`src/rtl/ring_osc_freq_meter.sv`:
```
// Ring-oscillator frequency meter: synchronizes osc_in and counts its rising
// edges over a fixed gate window of clk cycles, reporting a saturating count.
module ring_osc_freq_meter #(
  parameter int unsigned GATE_CYCLES = 1000,
  parameter int unsigned CNT_W       = 16,
  parameter int unsigned SYNC_STAGES = 2
) (
  input  logic             clk,
  input  logic             rst,
  input  logic             osc_in,
  input  logic             start,
  input  logic             continuous,
  output logic             busy,
  output logic             valid,
  output logic [CNT_W-1:0] count,
  output logic             overflow
);

  localparam int unsigned TMR_W = (GATE_CYCLES > 1) ? $clog2(GATE_CYCLES) : 1;
  localparam logic [TMR_W-1:0] TMR_LAST = TMR_W'(GATE_CYCLES - 1);

  typedef enum logic [1:0] {
    S_IDLE,
    S_ARM,
    S_MEASURE,
    S_DONE
  } state_t;

  state_t                 state, state_nxt;
  logic [SYNC_STAGES-1:0] sync;
  logic                   prev;
  logic                   rise_c;
  logic [CNT_W-1:0]       edge_cnt, edge_cnt_nxt;
  logic                   ovf_flag, ovf_flag_nxt;
  logic [TMR_W-1:0]       gate_tmr, gate_tmr_nxt;

  // Synchronizer chain plus history flop for rising-edge detection
  always_ff @(posedge clk or posedge rst) begin
    if (rst) begin
      sync <= '0;
      prev <= 1'b0;
    end else begin
      sync <= {sync[SYNC_STAGES-2:0], osc_in};
      prev <= sync[SYNC_STAGES-1];
    end
  end

  assign rise_c = sync[SYNC_STAGES-1] & ~prev;

  // Next-state and window datapath
  always_comb begin
    state_nxt    = state;
    edge_cnt_nxt = edge_cnt;
    ovf_flag_nxt = ovf_flag;
    gate_tmr_nxt = gate_tmr;
    case (state)
      S_IDLE: begin
        if (start) state_nxt = S_ARM;
      end
      S_ARM: begin
        edge_cnt_nxt = '0;
        ovf_flag_nxt = 1'b0;
        gate_tmr_nxt = '0;
        state_nxt    = S_MEASURE;
      end
      S_MEASURE: begin
        gate_tmr_nxt = gate_tmr + TMR_W'(1);
        if (rise_c) begin
          if (edge_cnt == '1) ovf_flag_nxt = 1'b1;
          else                edge_cnt_nxt = edge_cnt + CNT_W'(1);
        end
        // The last cycle's edge is still counted before leaving
        if (gate_tmr == TMR_LAST) state_nxt = S_DONE;
      end
      S_DONE: begin
        state_nxt = continuous ? S_ARM : S_IDLE;
      end
      default: state_nxt = S_IDLE;
    endcase
  end

  // State, window registers and registered outputs
  always_ff @(posedge clk or posedge rst) begin
    if (rst) begin
      state    <= S_IDLE;
      edge_cnt <= '0;
      ovf_flag <= 1'b0;
      gate_tmr <= '0;
      busy     <= 1'b0;
      valid    <= 1'b0;
      count    <= '0;
      overflow <= 1'b0;
    end else begin
      state    <= state_nxt;
      edge_cnt <= edge_cnt_nxt;
      ovf_flag <= ovf_flag_nxt;
      gate_tmr <= gate_tmr_nxt;
      busy     <= (state_nxt != S_IDLE);
      valid    <= (state_nxt == S_DONE);
      if (state == S_MEASURE && state_nxt == S_DONE) begin
        count    <= edge_cnt_nxt;
        overflow <= ovf_flag_nxt;
      end
    end
  end

endmodule

```
`config.mk`:
```
export PLATFORM = ihp-sg13g2
export DESIGN_NAME = ring_osc_freq_meter
export DESIGN_NICKNAME = d
export VERILOG_FILES = /design/src/rtl/ring_osc_freq_meter.sv
export SDC_FILE = /design/constraint.sdc
export NUM_CORES = 1
export LEC_CHECK = 0
export ABC_AREA = 1
export BUFFER_PORTS_ARGS = -buffer_cell sg13g2_buf_2
export CAP_MARGIN = 15
export CORE_MARGIN = 35
export CORE_UTILIZATION = 50
export CTS_CLUSTER_SIZE = 8
export DETAILED_ROUTE_END_ITERATION = 16
export MAX_ROUTING_LAYER = Metal4
export PLACE_DENSITY = 0.67
export SLEW_MARGIN = 20
export SYNTH_ARGS = -nofsm -noshare
export SYNTH_HDL_FRONTEND = slang
export SYNTH_SLANG_ARGS = --single-unit
```
`constraint.sdc`:
```
create_clock -name clk -period 2.3 [get_ports clk]
set_clock_uncertainty 0.1 [all_clocks]
set_input_delay 0.115 -clock clk [delete_from_list [all_inputs] [get_ports clk]]
set_output_delay 0.115 -clock clk [all_outputs]
set_load 0.1 [all_outputs]
```
`ihp-sg13g2_excerpts/config.mk`:
```
# Excerpt of ihp-sg13g2/config.mk
# A value set with ?= is a default, which the design's own settings replace.
export DONT_USE_CELLS += \
sg13g2_lgcp_1 \
sg13g2_sighold \
sg13g2_slgcp_1 \
sg13g2_dfrbp_2
export CORE_MARGIN ?= 17.5
export PLACE_DENSITY ?= 0.65
export MIN_ROUTING_LAYER    ?= Metal2
export MAX_ROUTING_LAYER    ?= Metal5
```
`ihp-sg13g2_excerpts/tech.lef`:
```
# Excerpt of ihp-sg13g2/lef/sg13g2_tech.lef
LAYER Metal2
  TYPE ROUTING ;
  DIRECTION VERTICAL ;
  PITCH 0.48 ;
  WIDTH 0.20 ;
END Metal2
LAYER Metal3
  TYPE ROUTING ;
  DIRECTION HORIZONTAL ;
  PITCH 0.42 ;
  WIDTH 0.20 ;
END Metal3
LAYER Metal4
  TYPE ROUTING ;
  DIRECTION VERTICAL ;
  PITCH 0.48 ;
  WIDTH 0.20 ;
END Metal4
LAYER Metal5
  TYPE ROUTING ;
  DIRECTION HORIZONTAL ;
  PITCH 0.42 ;
  WIDTH 0.20 ;
END Metal5
# Excerpt of ihp-sg13g2/lef/sg13g2_stdcell.lef
SITE CoreSite
  CLASS CORE ;
  SIZE 0.48 BY 3.78 ;
END CoreSite
```
`ihp-sg13g2_excerpts/setRC.tcl`:
```
# Excerpt of ihp-sg13g2/setRC.tcl
# kohm/um and pF/um, for estimates until the routed wires are extracted.
set_layer_rc -layer Metal2 -resistance 2.53519E-03 -capacitance 1.69121E-04
set_layer_rc -layer Metal3 -resistance 1.54329E-03 -capacitance 1.82832E-04
set_layer_rc -layer Metal4 -resistance 6.31424E-04 -capacitance 1.66454E-04
set_layer_rc -layer Metal5 -resistance 6.84051E-04 -capacitance 8.57431E-05
set_wire_rc -signal -resistance 2.07259E-03 -capacitance 1.73072E-04
set_wire_rc -clock -resistance 2.48603E-03 -capacitance 1.44812E-04
```
`ihp-sg13g2_excerpts/cells.lib`:
```
/* Parts of the Liberty data used for synthesis and timing (excerpt, values as in the source).
   Cells: for some kinds of gate, the type with the most total area after synthesis of run 1. Some
   cells of the worst setup path after layout of run 1 are included. Delay tables are given for some
   arcs of that path, cut to the rows and columns near its slews and loads. Further tables are
   examples, with their first few index points only. Everything else is left out. */
/* ihp-sg13g2/lib/sg13g2_stdcell_typ_1p20V_25C.lib */
library (sg13g2_stdcell_typ_1p20V_25C) {
  delay_model : table_lookup;
  capacitive_load_unit (1,pf);
  leakage_power_unit : "1pW";
  time_unit : "1ns";
  voltage_unit : "1V";
  nom_temperature : 25;
  nom_voltage : 1.2;
  operating_conditions (sg13g2_stdcell_typ_1p20V_25C) {
    process : 1;
    temperature : 25;
    voltage : 1.2;
  }
  lu_table_template (TIMING_DELAY_7x7ds1) {
    variable_1 : input_net_transition;
    variable_2 : total_output_net_capacitance;
  }
  power_lut_template (passive_POWER_7x1ds1) {
    variable_1 : input_transition_time;
  }
  cell (sg13g2_buf_1) {
    area : 7.2576;
    pin (X) {
      direction : "output";
      function : "A";
      max_capacitance : 0.3;
      timing () {
        related_pin : "A";
        timing_sense : positive_unate;
        timing_type : combinational;
        cell_fall (TIMING_DELAY_7x7ds1) {
          index_1 ("0.3294, 0.6408");
          index_2 ("0.039, 0.0648");
          values ( \
            "0.229552, 0.287209", \
            "0.27227, 0.32979" \
          );
        }
      }
    }
    pin (A) {
      direction : "input";
      capacitance : 0.00226339;
    }
  }
  cell (sg13g2_dfrbpq_1) {
    area : 48.9888;
    cell_leakage_power : 510.516;
    pin (Q) {
      direction : "output";
      function : "IQ";
      max_capacitance : 0.3;
      timing () {
        related_pin : "CLK";
        timing_sense : non_unate;
        timing_type : rising_edge;
        cell_rise (TIMING_DELAY_7x7ds1) {
          index_1 ("0.0186, 0.0966, 0.174");
          index_2 ("0.001, 0.0234, 0.039");
          values ( \
            "0.156312, 0.221556, 0.264872", \
            "0.193883, 0.259702, 0.303134", \
            "0.219552, 0.28525, 0.328671" \
          );
        }
      }
    }
    pin (CLK) {
      direction : "input";
      capacitance : 0.00276968;
      internal_power () {
        rise_power (passive_POWER_7x1ds1) {
          index_1 ("0.0186, 0.0966, 0.174");
          values ( \
            "0.0110468, 0.0106605, 0.0106869" \
          );
        }
      }
    }
    pin (D) {
      direction : "input";
      capacitance : 0.00141962;
    }
    pin (RESET_B) {
      direction : "input";
      capacitance : 0.00508666;
    }
    ff (IQ,IQN) {
      clear : "RESET_B'";
      clocked_on : "CLK";
      next_state : "D";
    }
  }
  cell (sg13g2_nand2_1) {
    area : 7.2576;
    cell_leakage_power : 81.2456;
    pin (Y) {
      direction : "output";
      function : "!(A*B)";
      max_capacitance : 0.3;
    }
    pin (A) {
      direction : "input";
      capacitance : 0.00288593;
    }
    pin (B) {
      direction : "input";
      capacitance : 0.00297812;
    }
  }
  cell (sg13g2_nand4_1) {
    area : 10.8864;
    pin (Y) {
      direction : "output";
      function : "!(A*B*C*D)";
      max_capacitance : 0.3;
      timing () {
        related_pin : "A";
        timing_sense : negative_unate;
        timing_type : combinational;
        cell_fall (TIMING_DELAY_7x7ds1) {
          index_1 ("0.0186, 0.0966, 0.174");
          index_2 ("0.0234, 0.039, 0.0648");
          values ( \
            "0.23621, 0.358715, 0.560983", \
            "0.269501, 0.392465, 0.595222", \
            "0.302745, 0.426483, 0.629321" \
          );
        }
      }
    }
    pin (A) {
      direction : "input";
      capacitance : 0.00287103;
    }
    pin (B) {
      direction : "input";
      capacitance : 0.00301034;
    }
    pin (C) {
      direction : "input";
      capacitance : 0.00302907;
    }
    pin (D) {
      direction : "input";
      capacitance : 0.00299934;
    }
  }
  cell (sg13g2_nor2_1) {
    area : 7.2576;
    cell_leakage_power : 82.9235;
    pin (Y) {
      direction : "output";
      function : "!(A+B)";
      max_capacitance : 0.3;
    }
    pin (A) {
      direction : "input";
      capacitance : 0.00304068;
    }
    pin (B) {
      direction : "input";
      capacitance : 0.00291906;
    }
  }
  cell (sg13g2_nor2_2) {
    area : 10.8864;
    pin (Y) {
      direction : "output";
      function : "!(A+B)";
      max_capacitance : 0.3;
      timing () {
        related_pin : "A";
        timing_sense : negative_unate;
        timing_type : combinational;
        cell_rise (TIMING_DELAY_7x7ds1) {
          index_1 ("0.0186, 0.0966");
          index_2 ("0.001, 0.0234, 0.039");
          values ( \
            "0.0393946, 0.106203, 0.15156", \
            "0.0627281, 0.136898, 0.183051" \
          );
        }
      }
    }
    pin (A) {
      direction : "input";
      capacitance : 0.00580332;
    }
    pin (B) {
      direction : "input";
      capacitance : 0.00560432;
    }
  }
  cell (sg13g2_nor3_2) {
    area : 16.3296;
    pin (Y) {
      direction : "output";
      function : "!(A+B+C)";
      max_capacitance : 0.6;
      timing () {
        related_pin : "C";
        timing_sense : negative_unate;
        timing_type : combinational;
        cell_rise (TIMING_DELAY_7x7ds1) {
          index_1 ("0.0966, 0.174");
          index_2 ("0.001, 0.0468, 0.078");
          values ( \
            "0.0695274, 0.282839, 0.420789", \
            "0.0837911, 0.313448, 0.451341" \
          );
        }
      }
    }
    pin (A) {
      direction : "input";
      capacitance : 0.00575969;
    }
    pin (B) {
      direction : "input";
      capacitance : 0.0057518;
    }
    pin (C) {
      direction : "input";
      capacitance : 0.00557185;
    }
  }
}
```
# ---- After elaboration in Yosys (flattened, before gate mapping)
# Cells that the tools add are included.
dict set report totals {
  wordCells 35
  in_bits 5
  regBits 51
  out_inout_bits 19
}
dict set report op_classes {
  n_addsub 2
  eq_ne 6
  bitwise_logic 2
  n_mux 11
  reduce_logical 4
}
# operator n
set op_table {}
lappend op_table {{16-bit two-way mux} 2}
lappend op_table {{16-bit case mux with 2 select lines} 1}
lappend op_table {{10-bit case mux with 2 select lines} 1}
lappend op_table {{16-bit by 1-bit adder with 16-bit output (second input constant)} 1}
lappend op_table {{16-bit == test (second input constant)} 1}
lappend op_table {{10-bit by 1-bit adder with 10-bit output (second input constant)} 1}
lappend op_table {{10-bit == test (second input constant)} 1}
lappend op_table {{2-bit case mux with 4 select lines} 1}
lappend op_table {{2-bit == test (second input constant)} 3}
lappend op_table {{2-bit two-way mux} 2}
lappend op_table {{2-bit nonzero test} 2}
lappend op_table {{1-bit two-way mux} 3}
lappend op_table {{2-bit by 1-bit == test with 1-bit output (second input constant)} 1}
lappend op_table {{2-bit logical NOT} 1}
lappend op_table {{1-bit case mux with 2 select lines} 1}
lappend op_table {{1-bit AND} 1}
lappend op_table {{1-bit logical AND} 1}
lappend op_table {{1-bit inverter} 1}

# ---- Depth between registers and ports, before layout
# Gate-level depths: netlist of run 1.
dict set report depth {
  ltp_word 5
  depth_mapped 12
  ltp_nobuf 12
}

# ---- Least setup slack after synthesis of run 1
# No wires, ideal clock.
dict set report synth_path {
  path_type {register -> register}
  startpoint {register state[0]}
  endpoint {register count[1]}
  t_required_ps 2080
  stages_incl_launch_ff 12
  path_buffers 2
  arrival_time_ps 929
  period_less_slack_ps 1149
  setup_slack_ps 1151
  path_cell_list {dfrbpq_1 > inv_4 > nand2_2 > nor2_1 > inv_1 > nor2_2 > and2_1 > buf_4 > inv_8 > buf_8 > nand2_1 > nand2_1}
}
dict set report synth_between {
  elab_chain_len 4
  elab_cells_between_ends 10
  classes_between {eq/ne (4); mux (4); reduce/logical (2)}
}
# element line_no
set synth_lines {}
lappend synth_lines {{from (decl)} 29} ;# state_t state, state_nxt;
lappend synth_lines {{from (signal assigned)} 94} ;# state <= state_nxt;
lappend synth_lines {{2-bit == test, or another cell as far along} 56} ;# case (state)
lappend synth_lines {{2-bit case mux with 4 select lines} 56}
lappend synth_lines {{2-bit == test} 100} ;# if (state == S_MEASURE && state_nxt == S_DONE) begin
lappend synth_lines {{1-bit logical AND} 100}
lappend synth_lines {{to (signal assigned)} 101} ;# count <= edge_cnt_nxt;
lappend synth_lines {{to (decl)} 15} ;# output logic [CNT_W-1:0] count,
# Parallel ways exist; a longest one is shown, timed or not.
# A chain may end at the register's enable or synchronous reset.

# ---- Worst setup path after layout of run 1
dict set report layout_path {
  startpoint {register edge_cnt[1]}
  endpoint {register count[5]}
}
dict set report layout_between {
  elab_chain_len 4
  elab_cells_between_ends 5
  classes_between {add/sub (1); eq/ne (1); mux (3)}
}
# element line_no
set layout_lines {}
lappend layout_lines {{from (decl)} 33} ;# logic [CNT_W-1:0] edge_cnt, edge_cnt_nxt;
lappend layout_lines {{from (signal assigned)} 95} ;# edge_cnt <= edge_cnt_nxt;
lappend layout_lines {{16-bit by 1-bit adder with 16-bit output / 16-bit == test (equally long branches)} {70, 69}}
lappend layout_lines {{16-bit two-way mux *} 69} ;# if (edge_cnt == '1) ovf_flag_nxt = 1'b1;
lappend layout_lines {{16-bit two-way mux *} 68} ;# if (rise_c) begin
lappend layout_lines {{16-bit case mux with 2 select lines *} 56}
lappend layout_lines {{net edge_cnt_nxt[5]} 33}
# The timed path passes the listed nets; every way through them passes the cells marked *.

# ---- The excerpt's cells in the synthesized netlist of run 1
# cell_type n total_area_um2
set synth_cells_by_type {}
lappend synth_cells_by_type {dfrbpq_1 51 2498.4}
lappend synth_cells_by_type {nand2_1 80 580.6}
lappend synth_cells_by_type {nor2_1 24 174.2}
lappend synth_cells_by_type {nor2_2 9 98.0}
lappend synth_cells_by_type {nand4_1 4 43.5}
lappend synth_cells_by_type {buf_1 3 21.8}
lappend synth_cells_by_type {nor3_2 1 16.3}
lappend synth_cells_by_type {{types not in the excerpt (20)} 117 1092.2}
lappend synth_cells_by_type {{all cells} 289 4525.0}

# ---- Cell delays on the worst setup path of the routed design of run 1
# With extracted wires. A load is pins plus wire; the timer also models wire resistance, so a delay can differ from the table's value at that load.
dict set report layout_launch {
  path_type {register -> register}
  launch_clock_arrival_ns 0.2318
}
# cell_type pins edges input_wire_delay_ns input_transition_ns load_cap_pF cell_delay_ns
set layout_path_arcs {}
lappend layout_path_arcs {dfrbpq_1 CLK->Q rise->rise 0.0000 0.0471 0.0162 0.2143}
lappend layout_path_arcs {nand2_1 B->Y rise->fall 0.0003 0.0739 0.0069 0.0792}
lappend layout_path_arcs {nor2_2 A->Y fall->rise 0.0001 0.0542 0.0222 0.1164}
lappend layout_path_arcs {nand3_1 A->Y rise->fall 0.0003 0.1108 0.0091 0.1270}
lappend layout_path_arcs {nor3_2 C->Y fall->rise 0.0000 0.1104 0.0033 0.0830}
lappend layout_path_arcs {nand4_1 A->Y rise->fall 0.0000 0.0716 0.0356 0.3542}
lappend layout_path_arcs {buf_1 A->X fall->fall 0.0006 0.4109 0.0439 0.2513}
lappend layout_path_arcs {nand2_2 A->Y fall->rise 0.0003 0.1432 0.0065 0.0570}
lappend layout_path_arcs {nand2_1 A->Y rise->fall 0.0001 0.0452 0.0038 0.0505}
lappend layout_path_arcs {nand2_1 A->Y fall->rise 0.0000 0.0534 0.0030 0.0387}
dict set report layout_capture {
  arrival_time_ns 1.6050
  t_required_ns 2.3174
  setup_slack_ns 0.7124
}

==> reports/results.txt, run 1 <==
Status -> completed
Finished Cell Area -> 4933 µm²
Row count -> 24
WP buf/inv -> 1
N_diodes -> 0
Clock tree from TritonCTS -> built
Final wirelength -> 7258 µm
Vias -> 1899
Setup crit start kind -> flip-flop
Root buffer cell -> buf_4
XOR/XNOR Fraction of Synth Area -> 0
# setup viols final -> 0
Worst Tran Pin Value -> 410.9 ps
Clock power frac -> 0.197
RSZ-0062 raised after global routing -> no
Internal Power -> 1441 µW
Post-synth net total -> 294
Resize count post-CTS -> 0
Yosys cell types -> 27
Number of global-route vias before repair -> 2048
Post-Place Worst Slack -> 714.3 ps
Routed wire per std cell -> 21.54 µm
Share of cells above drive strength 1 -> 0.2047
Global route overflow -> 0
Clock Tree Buf Depth -> 2
Number of well taps -> 0
Inserted Clock Buffers -> 9
Simple-gate share of the synthesized area -> 0.3284
Crit end category -> flip-flop
Pwr dens -> 347.4 nW/µm²
Pin count of the biggest net entering global routing -> 9
Avg Cell Area, Syn -> 15.66 µm²
Worst-Skew Late Latency -> 230 ps
Clock-pin slew on the worst setup and hold paths -> 50 ps
Total GRT Usage -> 0.05407
Core area -> 8622 µm²
Power Total -> 1714 µW
Min Tclk post-route -> 1588 ps
Leakage -> 0.2505 µW
DRC Markers -> 0
Seq/Total Area, Yosys -> 0.5521
Area of the mapped netlist -> 4525 µm²
Initial Utilization -> 0.5248
Fmax achieved -> 629.9 MHz
First-pass GRT wire length -> 11940 µm
Area growth from synthesis to final layout -> 9.022%
Initial antenna violation count -> 0
Sw power -> 272.4 µW
Max Cap Viol -> 0
Post-synthesis mux area share -> 0
DIE AREA -> 27270 µm²
Critical Path Max Stage Delay -> 350 ps
# IOs -> 24
Vias per cell -> 5.635
Largest family of logic cells by synthesized area -> simple AND/OR/NAND/NOR gates
FF-to-FF Start -> edge_cnt[1]
H-tree levels -> 3
Placed inst area -> 4759 µm²
Post-DRT Antenna Nets -> 0
Cell count after synthesis -> 289
Arr. time, crit path -> 1600 ps
Seq cells post-synth -> 51
Final net count -> 339
Flop pwr share -> 0.740
Drt initial violations -> 82
Syn. warnings -> 1
Final setup margin -> 712.4 ps
Dominant synthesized flop cell -> dfrbpq_1
Cell repeated most along the worst path -> nand2_1
WP data required -> 2320 ps
Pre-Repair DR Iteration Count -> 4
Pins Over Slew Limit -> 0
Compound-Gate Fraction of Synth Area -> 0.05812
Crit path max-delay cell type -> nand4_1
WS Path Type -> flip-flop to flip-flop
Comb pwr share -> 0.063
VDD IR-drop max -> 3.642 mV
Final setup TNS -> 0 ps
Sw Ratio -> 0.1589
Critical Path Source -> edge_cnt[1]
PortBufs -> 23
Die Y -> 165.1 µm
Sink count of the clock tree -> 51
Gpl congestion -> 0.6026
Hpwl dp -> 5732 µm
Hold Crit Class -> input port to asynchronous set/reset pin
Crit path max fanout -> 6
Period utilization -> 0.6903
Die X-Extent -> 165.1 µm
Worst path cell trace -> nand2_1 -> nor2_2 -> nand3_1 -> nor3_2 -> nand4_1 -> buf_1 -> nand2_2 -> nand2_1 -> nand2_1
Final hold violations -> 0
Delay-heaviest family, CP -> simple AND/OR/NAND/NOR gates
Slew margin rel. -> 0.8361
Pins over their fanout limit -> 0
## layout make-up
type | instances | area (µm²)
Fill cell | 490 | 3689
Sequential cell | 51 | 2498
Multi-Input combinational cell | 204 | 1749
Timing Repair Buffer | 41 | 348.4
Inverter | 27 | 179.6
Clock buffer | 9 | 130.6
Clock inverter | 5 | 27.22
## cell usage after synthesis, types with 4 or more instances
| cell | instances | share of area |
|---|---|---|
| nor2_1 | 24 | 0.038 |
| nand4_1 | 4 | 0.0096 |
| nand3_1 | 13 | 0.026 |
| o21ai_1 | 10 | 0.020 |
| nor3_1 | 5 | 0.010 |
| nor2_2 | 9 | 0.022 |
| inv_1 | 21 | 0.025 |
| nand2b_1 | 5 | 0.010 |
| dfrbpq_1 | 51 | 0.55 |
| nor2b_1 | 7 | 0.014 |
| a21oi_1 | 14 | 0.028 |
| nand2_1 | 80 | 0.13 |
| nand2_2 | 20 | 0.048 |
## cells by family after synthesis
group                  count (synthesis)
AO/OA/AOI/OAI                         28
buffers and inverters                 34
flip-flops                            51
AND/OR/NAND/NOR                      176
## worst reg2reg max path: stages, from the launching register on
cell and delay [ps]:
dfrbpq_1 210, nand2_1 80, nor2_2 120, nand3_1 130, nor3_2 80, nand4_1 350
buf_1 250, nand2_2 60, nand2_1 50, nand2_1 40
## through the flow
step / std cells / util / hold WS, ps
floorplan: 289 / - / 47.23
global placement: 322 / 0.5520 / 99.43
detailed placement: 322 / 0.5520 / 102.2
CTS: 337 / 0.5722 / 67.69
global route: 337 / 0.5722 / 68.50
finish: 337 / 0.5722 / 62.92
## power groups by stage
| stage | clock network [µW] | registers (µW) | logic, µW |
|---|---|---|---|
| 3_3_place_gp | 0 | 1280 | 106 |
| 5_1_grt | 378 | 1270 | 121 |
| 2_1_floorplan | 0 | 1280 | 88.1 |
| 4_1_cts | 348 | 1270 | 108 |
| 6_report | 338 | 1270 | 108 |
| 3_5_place_dp | 0 | 1290 | 106 |
## layout by cell type, fill, tap and decap left out, drive strengths merged
master,netlist,final
and2,3,3
dlygate4sd3,0,1
or2,1,1
dfrbpq,51,51
a22oi,3,3
nor3,6,6
a21oi,14,14
nand2b,5,5
nand3,13,13
nor2b,8,8
inv,27,32
buf,7,49
nor2,33,33
nand2,100,100
o21ai,10,10
a21o,1,1
nor4,2,2
nand3b,1,1
nand4,4,4
## worst paths after layout
check / end / slack, ps / depth (start not counted)
hold reg to reg: sync[1] / 110 / 0
setup reg to reg: count[5] / 710 / 9
setup / recovery: count[5] / 710 / 9
max in group asynchronous: count[1] / 1540 / 4
min in group clk: state[0] / 80 / 4
hold / removal: edge_cnt[4] / 60 / 2
## sequential cells by signal, indices dropped and copies added, names as in the netlist
register / count
busy: 1
count: 16
edge_cnt: 16
state: 2
gate_tmr: 10
sync: 2
prev: 1
valid: 1
ovf_flag: 1
overflow: 1
## layer usage
| metal | track usage | routed length [µm] |
|---|---|---|
| Metal5 | - | 0 |
| Metal2 | 0.09355 | 3760 |
| Metal3 | 0.06553 | 3355 |
| Metal4 | 0 | 141 |
## what timing repair did
item,CTS,global route
hold buffers,1,0
endpoints found under the setup margin,0,0
hold endpoints to repair,1,0
setup buffers,0,0
Power figures use the tool's default switching activity.
==> inputs of run 2 (changes only) <==
- ABC_AREA: 1 -> 0
- PLACE_DENSITY: 0.67 -> 0.7
- clock period: 2.3 -> 1.4 ns (I/O delays scaled with it)
==> run 2 against run 1 <==
Against the previous run:
- worst setup slack got worse by 640 ps
- via count rose by 20%
- sequential power rose by 62%
- wire length rose by 21%
- area after synthesis rose by 4.6%
- sequential share of layout area fell by 4.6 points
- power rose by 64%
- final cell count rose by 6.8%
- critical endpoint is now edge_cnt[9]
- largest power group unchanged
- highest routed layer unchanged
==> reports/results.txt, run 2 <==
Flop pwr share -> 0.733 (-0.007)
Period utilization -> 0.9485 (+0.2582)
Gpl congestion -> 0.5831 (-3.2%)
Fmax achieved -> 753.1 MHz (+20%)
Internal Power -> 2345 µW (+63%)
DIE AREA -> 27990 µm² (+2.6%)
Pins over their fanout limit -> 0 (unchanged)
Pwr dens -> 517.9 nW/µm² (+49%)
Initial antenna violation count -> 0 (unchanged)
Pre-Repair DR Iteration Count -> 4 (unchanged)
Final net count -> 362 (+6.8%)
Metal2 Wirelength -> 4583 µm (+22%)
Row count -> 25 (+4.2%)
Routed wire per std cell -> 24.39 µm (+13%)
Largest regs -> count (16), edge_cnt (16), gate_tmr (10)
Dominant synthesized flop cell -> dfrbpq_1
Worst Tran Pin Value -> 272.1 ps (-138.8 ps)
Worst-Skew Late Latency -> 230 ps (about the same)
Clock-pin slew on the worst setup and hold paths -> 50 ps (about the same)
WS Path Type -> flip-flop to flip-flop
Drt initial violations -> 168 (+100%)
Cell taking the most area after synthesis -> dfrbpq_1
Most frequent cells after synthesis -> dfrbpq_1, nand3_1, o21ai_1
Area of the mapped netlist -> 4734 µm² (+4.6%)
Slew margin rel. -> 0.8915 (+0.05536)
Die X-Extent -> 167.3 µm (+1.3%)
Max Cap Viol -> 0 (unchanged)
FF-to-FF Start -> edge_cnt[4]
Pin count of the biggest net entering global routing -> 9 (unchanged)
Syn. warnings -> 1 (unchanged)
Avg Cell Area, Syn -> 16.73 µm² (+6.8%)
Hpwl dp -> 6845 µm (+19%)
Number of well taps -> 0 (unchanged)
Hold Crit Class -> input port to asynchronous set/reset pin
Post-synth net total -> 288 (-2.0%)
Clock tree from TritonCTS -> built
Vias -> 2279 (+20%)
Seq cells post-synth -> 51 (unchanged)
Metal4 WL -> 400 µm (+180%)
WP data required -> 1420 ps (-900 ps)
Min Tclk post-route -> 1328 ps (-259.7 ps)
Leakage -> 0.2553 µW (+1.9%)
Worst r2r dst -> edge_cnt[9]
Inserted Clock Buffers -> 9 (unchanged)
Pins Over Slew Limit -> 0 (unchanged)
Crit path max fanout -> 6 (unchanged)
Share of cells above drive strength 1 -> 0.1389 (-0.06586)
Initial Utilization -> 0.5166 (-0.008198)
Status -> completed
Sw power -> 466.7 µW (+71%)
Global route overflow -> 0 (unchanged)
Vias per cell -> 6.331 (+12%)
Count leader, synth -> dfrbpq_1
Most frequent cells in the layout -> dfrbpq_1, buf_1, buf_2, inv_1, nand3_1
Final hold violations -> 0 (unchanged)
Seq/Total Area, Yosys -> 0.5278 (-0.02430)
N_diodes -> 0 (unchanged)
Final wirelength -> 8782 µm (+21%)
R2R cell count -> 7 (-2)
Arr. time, crit path -> 1350 ps (-250 ps)
# IOs -> 24 (unchanged)
Comb pwr share -> 0.068 (+0.005)
Metal3 wire length -> 3799 µm (+13%)
H-tree levels -> 3 (unchanged)
Die Y -> 167.3 µm (+1.3%)
Root buffer cell -> buf_4
Cell count after synthesis -> 283 (-2.1%)
Setup crit start kind -> flip-flop
Crit end category -> flip-flop
Core area -> 9163 µm² (+6.3%)
VDD IR-drop max -> 5.160 mV (+42%)
Clock power frac -> 0.199 (+0.002)
# setup viols final -> 0 (unchanged)
Sw Ratio -> 0.1660 (+0.007042)
Commonest non-fill, non-tap cell in the layout -> dfrbpq_1
Number of global-route vias before repair -> 2270 (+11%)
DRC Markers -> 0 (unchanged)
Yosys cell types -> 31 (+15%)
Clock Tree Buf Depth -> 2 (unchanged)
Final Util -> 0.5925 (+0.02029)
First-pass GRT wire length -> 14040 µm (+18%)
Top cell type's share of synthesized area -> 0.5278 (-0.02430)
Final setup TNS -> 0 ps (unchanged)
Area growth from synthesis to final layout -> 14.68%
Post-DRT Antenna Nets -> 0 (unchanged)
PortBufs -> 23 (unchanged)
Top post-synthesis cells by area -> dfrbpq_1, mux2_1, nand3_1
Total GRT Usage -> 0.05986 (+0.005795)
Reg2Reg Setup Slack -> 70 ps (-640 ps)
Sink count of the clock tree -> 51 (unchanged)
[run 2: area by class of cell]
cell class,instances,area [µm²]
Fill cell,502,3734
Clock buffer,9,130.6
Clock inverter,5,27.22
Sequential cell,51,2500
Multi-Input combinational cell,195,1974
Inverter,22,119.8
Timing Repair Buffer,78,676.8
[run 2: power by group through the flow]
stage               Combinational [µW]  Clock, µW  Sequential, µW
floorplan                          147          0            2080
global placement                   179          0            2080
detailed placement                 181          0            2090
CTS                                187        586            2060
global route                       217        633            2060
finish                             192        560            2060
[run 2: worst max path at each step]
stage | start | slack, ps | to
finish | edge_cnt[4] | 70 | edge_cnt[9]
global route | edge_cnt[4] | -8 | edge_cnt[9]
floorplan | edge_cnt[5] | 90 | count[11]
global placement | edge_cnt[5] | 60 | count[14]
detailed placement | edge_cnt[0] | 40 | count[8]
CTS | edge_cnt[0] | 20 | count[14]
[run 2: cells by family (layout without fill, tap and decap cells)]
kind of cell	after synthesis	count (layout)	share of synthesized area
flops	51	51	0.5278
buf+inv	37	114	0.05673
compound gates	52	52	0.1095
xor+xnor	1	1	0.003067
mux	14	14	0.05367
simple gates	128	128	0.2492
[run 2: critical path: stages, from the launching register on]
cell and delay, ps:
dfrbpq_1 200, nand3_1 130, buf_2 150, nor4_2 220
buf_1 120, nand2_1 70, a221oi_1 170, inv_1 50
[run 2: routing by layer]
layer,GRT usage,part of all wire,vias to the layer above
Metal4,0,0.046,0
Metal5,-,0,-
Metal3,0.06747,0.43,61
Metal2,0.1101,0.52,1027
Metal1,-,-,1191
[run 2: through the flow]
stage	hold WS [ps]	setup WS, ps	instance area [µm²]	power (µW)	cells
detailed placement	61.93	41.60	5155	2267	338
CTS	70.82	16.06	5362	2832	355
finish	95.57	72.15	5429	2812	360
floorplan	2.230	93.64	4734	2228	283
global placement	62.20	61.37	5155	2263	338
global route	86.98	-7.693	5429	2914	360
[run 2: what timing repair did]
item	in CTS	in global routing
hold endpoints to repair	3	0
setup buffers	0	5
hold buffers	3	0
gates resized for setup	0	5
endpoints found under the setup margin	0	11
==> inputs of run 3 (changes only) <==
- PLACE_DENSITY: 0.7 -> 0.67
- clock period: 1.4 -> 1.5 ns (I/O delays scaled with it)
==> run 3 against run 2 <==
Against the previous run:
- register-to-register slack improved by 30 ps
- via count decreased by 2.2%
- design area decreased by 1.4%
- sequential share of layout area increased by 0.62 points
- global-route usage decreased by 0.32 points
- sequential power decreased by 6%
==> reports/results.txt, run 3 (synthesis results as in run 2) <==
Status -> completed
Arr. time, crit path -> 1400 ps (+50 ps)
Sink count of the clock tree -> 51 (unchanged)
Smallest hold slack -> 104.3 ps (+8.686 ps)
Initial antenna violation count -> 0 (unchanged)
Number of well taps -> 0 (unchanged)
Pwr dens -> 488.8 nW/µm² (-5.6%)
Slew margin rel. -> 0.8779 (-0.01362)
Final net count -> 352 (-2.8%)
Setup crit start kind -> flip-flop
Crit path max fanout -> 8 (+2)
Worst path cell trace -> buf_1 -> buf_1 -> buf_1 -> nor3_1 -> a22oi_1 -> nor2b_1 -> a22oi_1
Initial Utilization -> 0.5166 (unchanged)
Max Cap Viol -> 0 (unchanged)
Metal3 wire length -> 3726 µm (-1.9%)
Metal2 Wirelength -> 4493 µm (-2.0%)
Cell repeated most along the worst path -> buf_1
Row count -> 25 (unchanged)
Core area -> 9163 µm² (unchanged)
DIE AREA -> 27990 µm² (unchanged)
Crit path max-delay cell type -> dfrbpq_1
Final hold violations -> 0 (unchanged)
Worst-Skew Late Latency -> 230 ps (about the same)
Period utilization -> 0.9298 (-0.01870)
Most frequent cells in the layout -> dfrbpq_1, buf_1, inv_1, buf_2, nand3_1
WP data required -> 1510 ps (+90 ps)
Leakage -> 0.2609 µW (+2.2%)
Gpl congestion -> 0.5974 (+2.5%)
Post-DRT Antenna Nets -> 0 (unchanged)
Pre-Repair DR Iteration Count -> 4 (unchanged)
Final wirelength -> 8500 µm (-3.2%)
Routed wire per std cell -> 24.29 µm (-0.45%)
Hpwl dp -> 6548 µm (-4.3%)
Drt initial violations -> 151 (-10%)
Global route overflow -> 0 (unchanged)
Crit end category -> flip-flop
Total GRT Usage -> 0.05667 (-0.003193)
Inserted Clock Buffers -> 9 (unchanged)
Min Tclk post-route -> 1395 ps (+66.80 ps)
Hold Crit Class -> flip-flop to flip-flop
Critical Path Max Stage Delay -> 270 ps (+50 ps)
N_diodes -> 0 (unchanged)
Vias per cell -> 6.371 (+0.65%)
Final setup TNS -> 0 ps (unchanged)
RSZ-0062 raised after global routing -> no
Power Total -> 2616 µW (-6.9%)
Number of global-route vias before repair -> 2152 (-5.2%)
Clock Tree Buf Depth -> 2 (unchanged)
Share of cells above drive strength 1 -> 0.1229 (-0.01603)
Vias -> 2230 (-2.2%)
VDD IR-drop max -> 3.679 mV (-29%)
Clock-pin slew on the worst setup and hold paths -> 50 ps (about the same)
Largest regs -> count (16), edge_cnt (16), gate_tmr (10)
PortBufs -> 23 (unchanged)
# IOs -> 24 (unchanged)
Fmax achieved -> 717.0 MHz (-4.8%)
Final Util -> 0.5842 (-0.008317)
Clock tree from TritonCTS -> built
First-pass GRT wire length -> 13540 µm (-3.6%)
# fillers -> 505 (+0.60%)
H-tree levels -> 3 (unchanged)
DRC Markers -> 0 (unchanged)
Pin count of the biggest net entering global routing -> 9 (unchanged)
# setup viols final -> 0 (unchanged)
Metal4 WL -> 281 µm (-30%)
Worst Tran Pin Value -> 306.3 ps (+34.17 ps)
Die Y -> 167.3 µm (unchanged)
WS Path Type -> flip-flop to flip-flop
Die X-Extent -> 167.3 µm (unchanged)
Area growth from synthesis to final layout -> 13.07%
Pins over their fanout limit -> 0 (unchanged)
Pins Over Slew Limit -> 0 (unchanged)
Root buffer cell -> buf_4
Commonest non-fill, non-tap cell in the layout -> dfrbpq_1
-- run 3: changes by cell type in the layout (fill, tap and decap cells not counted) --
cell      delta
buf_2        -6
buf_1        -4
buf_4        -1
buf_8        +1
dfrbpq_1     +1
dfrbpq_2     -1
-- run 3: final cells by class --
cell class              count  area [µm²]  share of cell area
repair buffers             68       602.4              0.1125
inverters                  22       119.8             0.02237
clock buffers               9       130.6             0.02441
clock inverters             5       27.22            0.005085
flip-flops and latches     51        2498              0.4668
multi-input cells         195        1974              0.3688
-- run 3: final timing paths --
kind                                     to  startpoint  cells after the start  slack (ps)
worst max-delay path               count[6]    state[0]                      7         110
worst max register to register     count[6]    state[0]                      7         110
min in group asynchronous          count[3]         rst                      2         120
worst min-delay path                sync[1]     sync[0]                      0         100
max in group asynchronous       gate_tmr[2]         rst                      4         850
worst min register to register      sync[1]     sync[0]                      0         100
-- run 3: through the flow --
step	instances	setup WS [ps]	area, µm²
after floorplan	283	193.6	4734
after global placement	331	77.77	5122
after detailed placement	331	72.43	5122
after CTS	348	65.20	5329
after global routing	350	5.045	5352
final	350	105.3	5352
-- run 3: routing by layer --
metal   part of all wire  up-vias  GRT usage
Metal2              0.53      993     0.1036
Metal4             0.033        0          0
Metal5                 0        -          -
Metal1                 -     1175          -
Metal3              0.44       62    0.06440
-- run 3: report_power, final --
group / internal (µW) / switching, µW
clock network: 231 / 289
registers: 1890 / 42.2
logic: 62.9 / 103
total: 2180 / 434
-- run 3: repair_timing --
action | CTS | global route
endpoints found under the setup margin | 0 | 5
hold buffers | 3 | 0
endpoints found under the hold margin | 3 | 0
setup buffers | 0 | 2
resized for setup | 0 | 1
-- run 3: critical path: cells and delay by family, from the launching register on --
kind                   cells  cell delay (ps)
buffers and inverters      3              530
AOI/OAI and AO/OA          2              180
and+or+nand+nor            2              200
DFF                        1              270
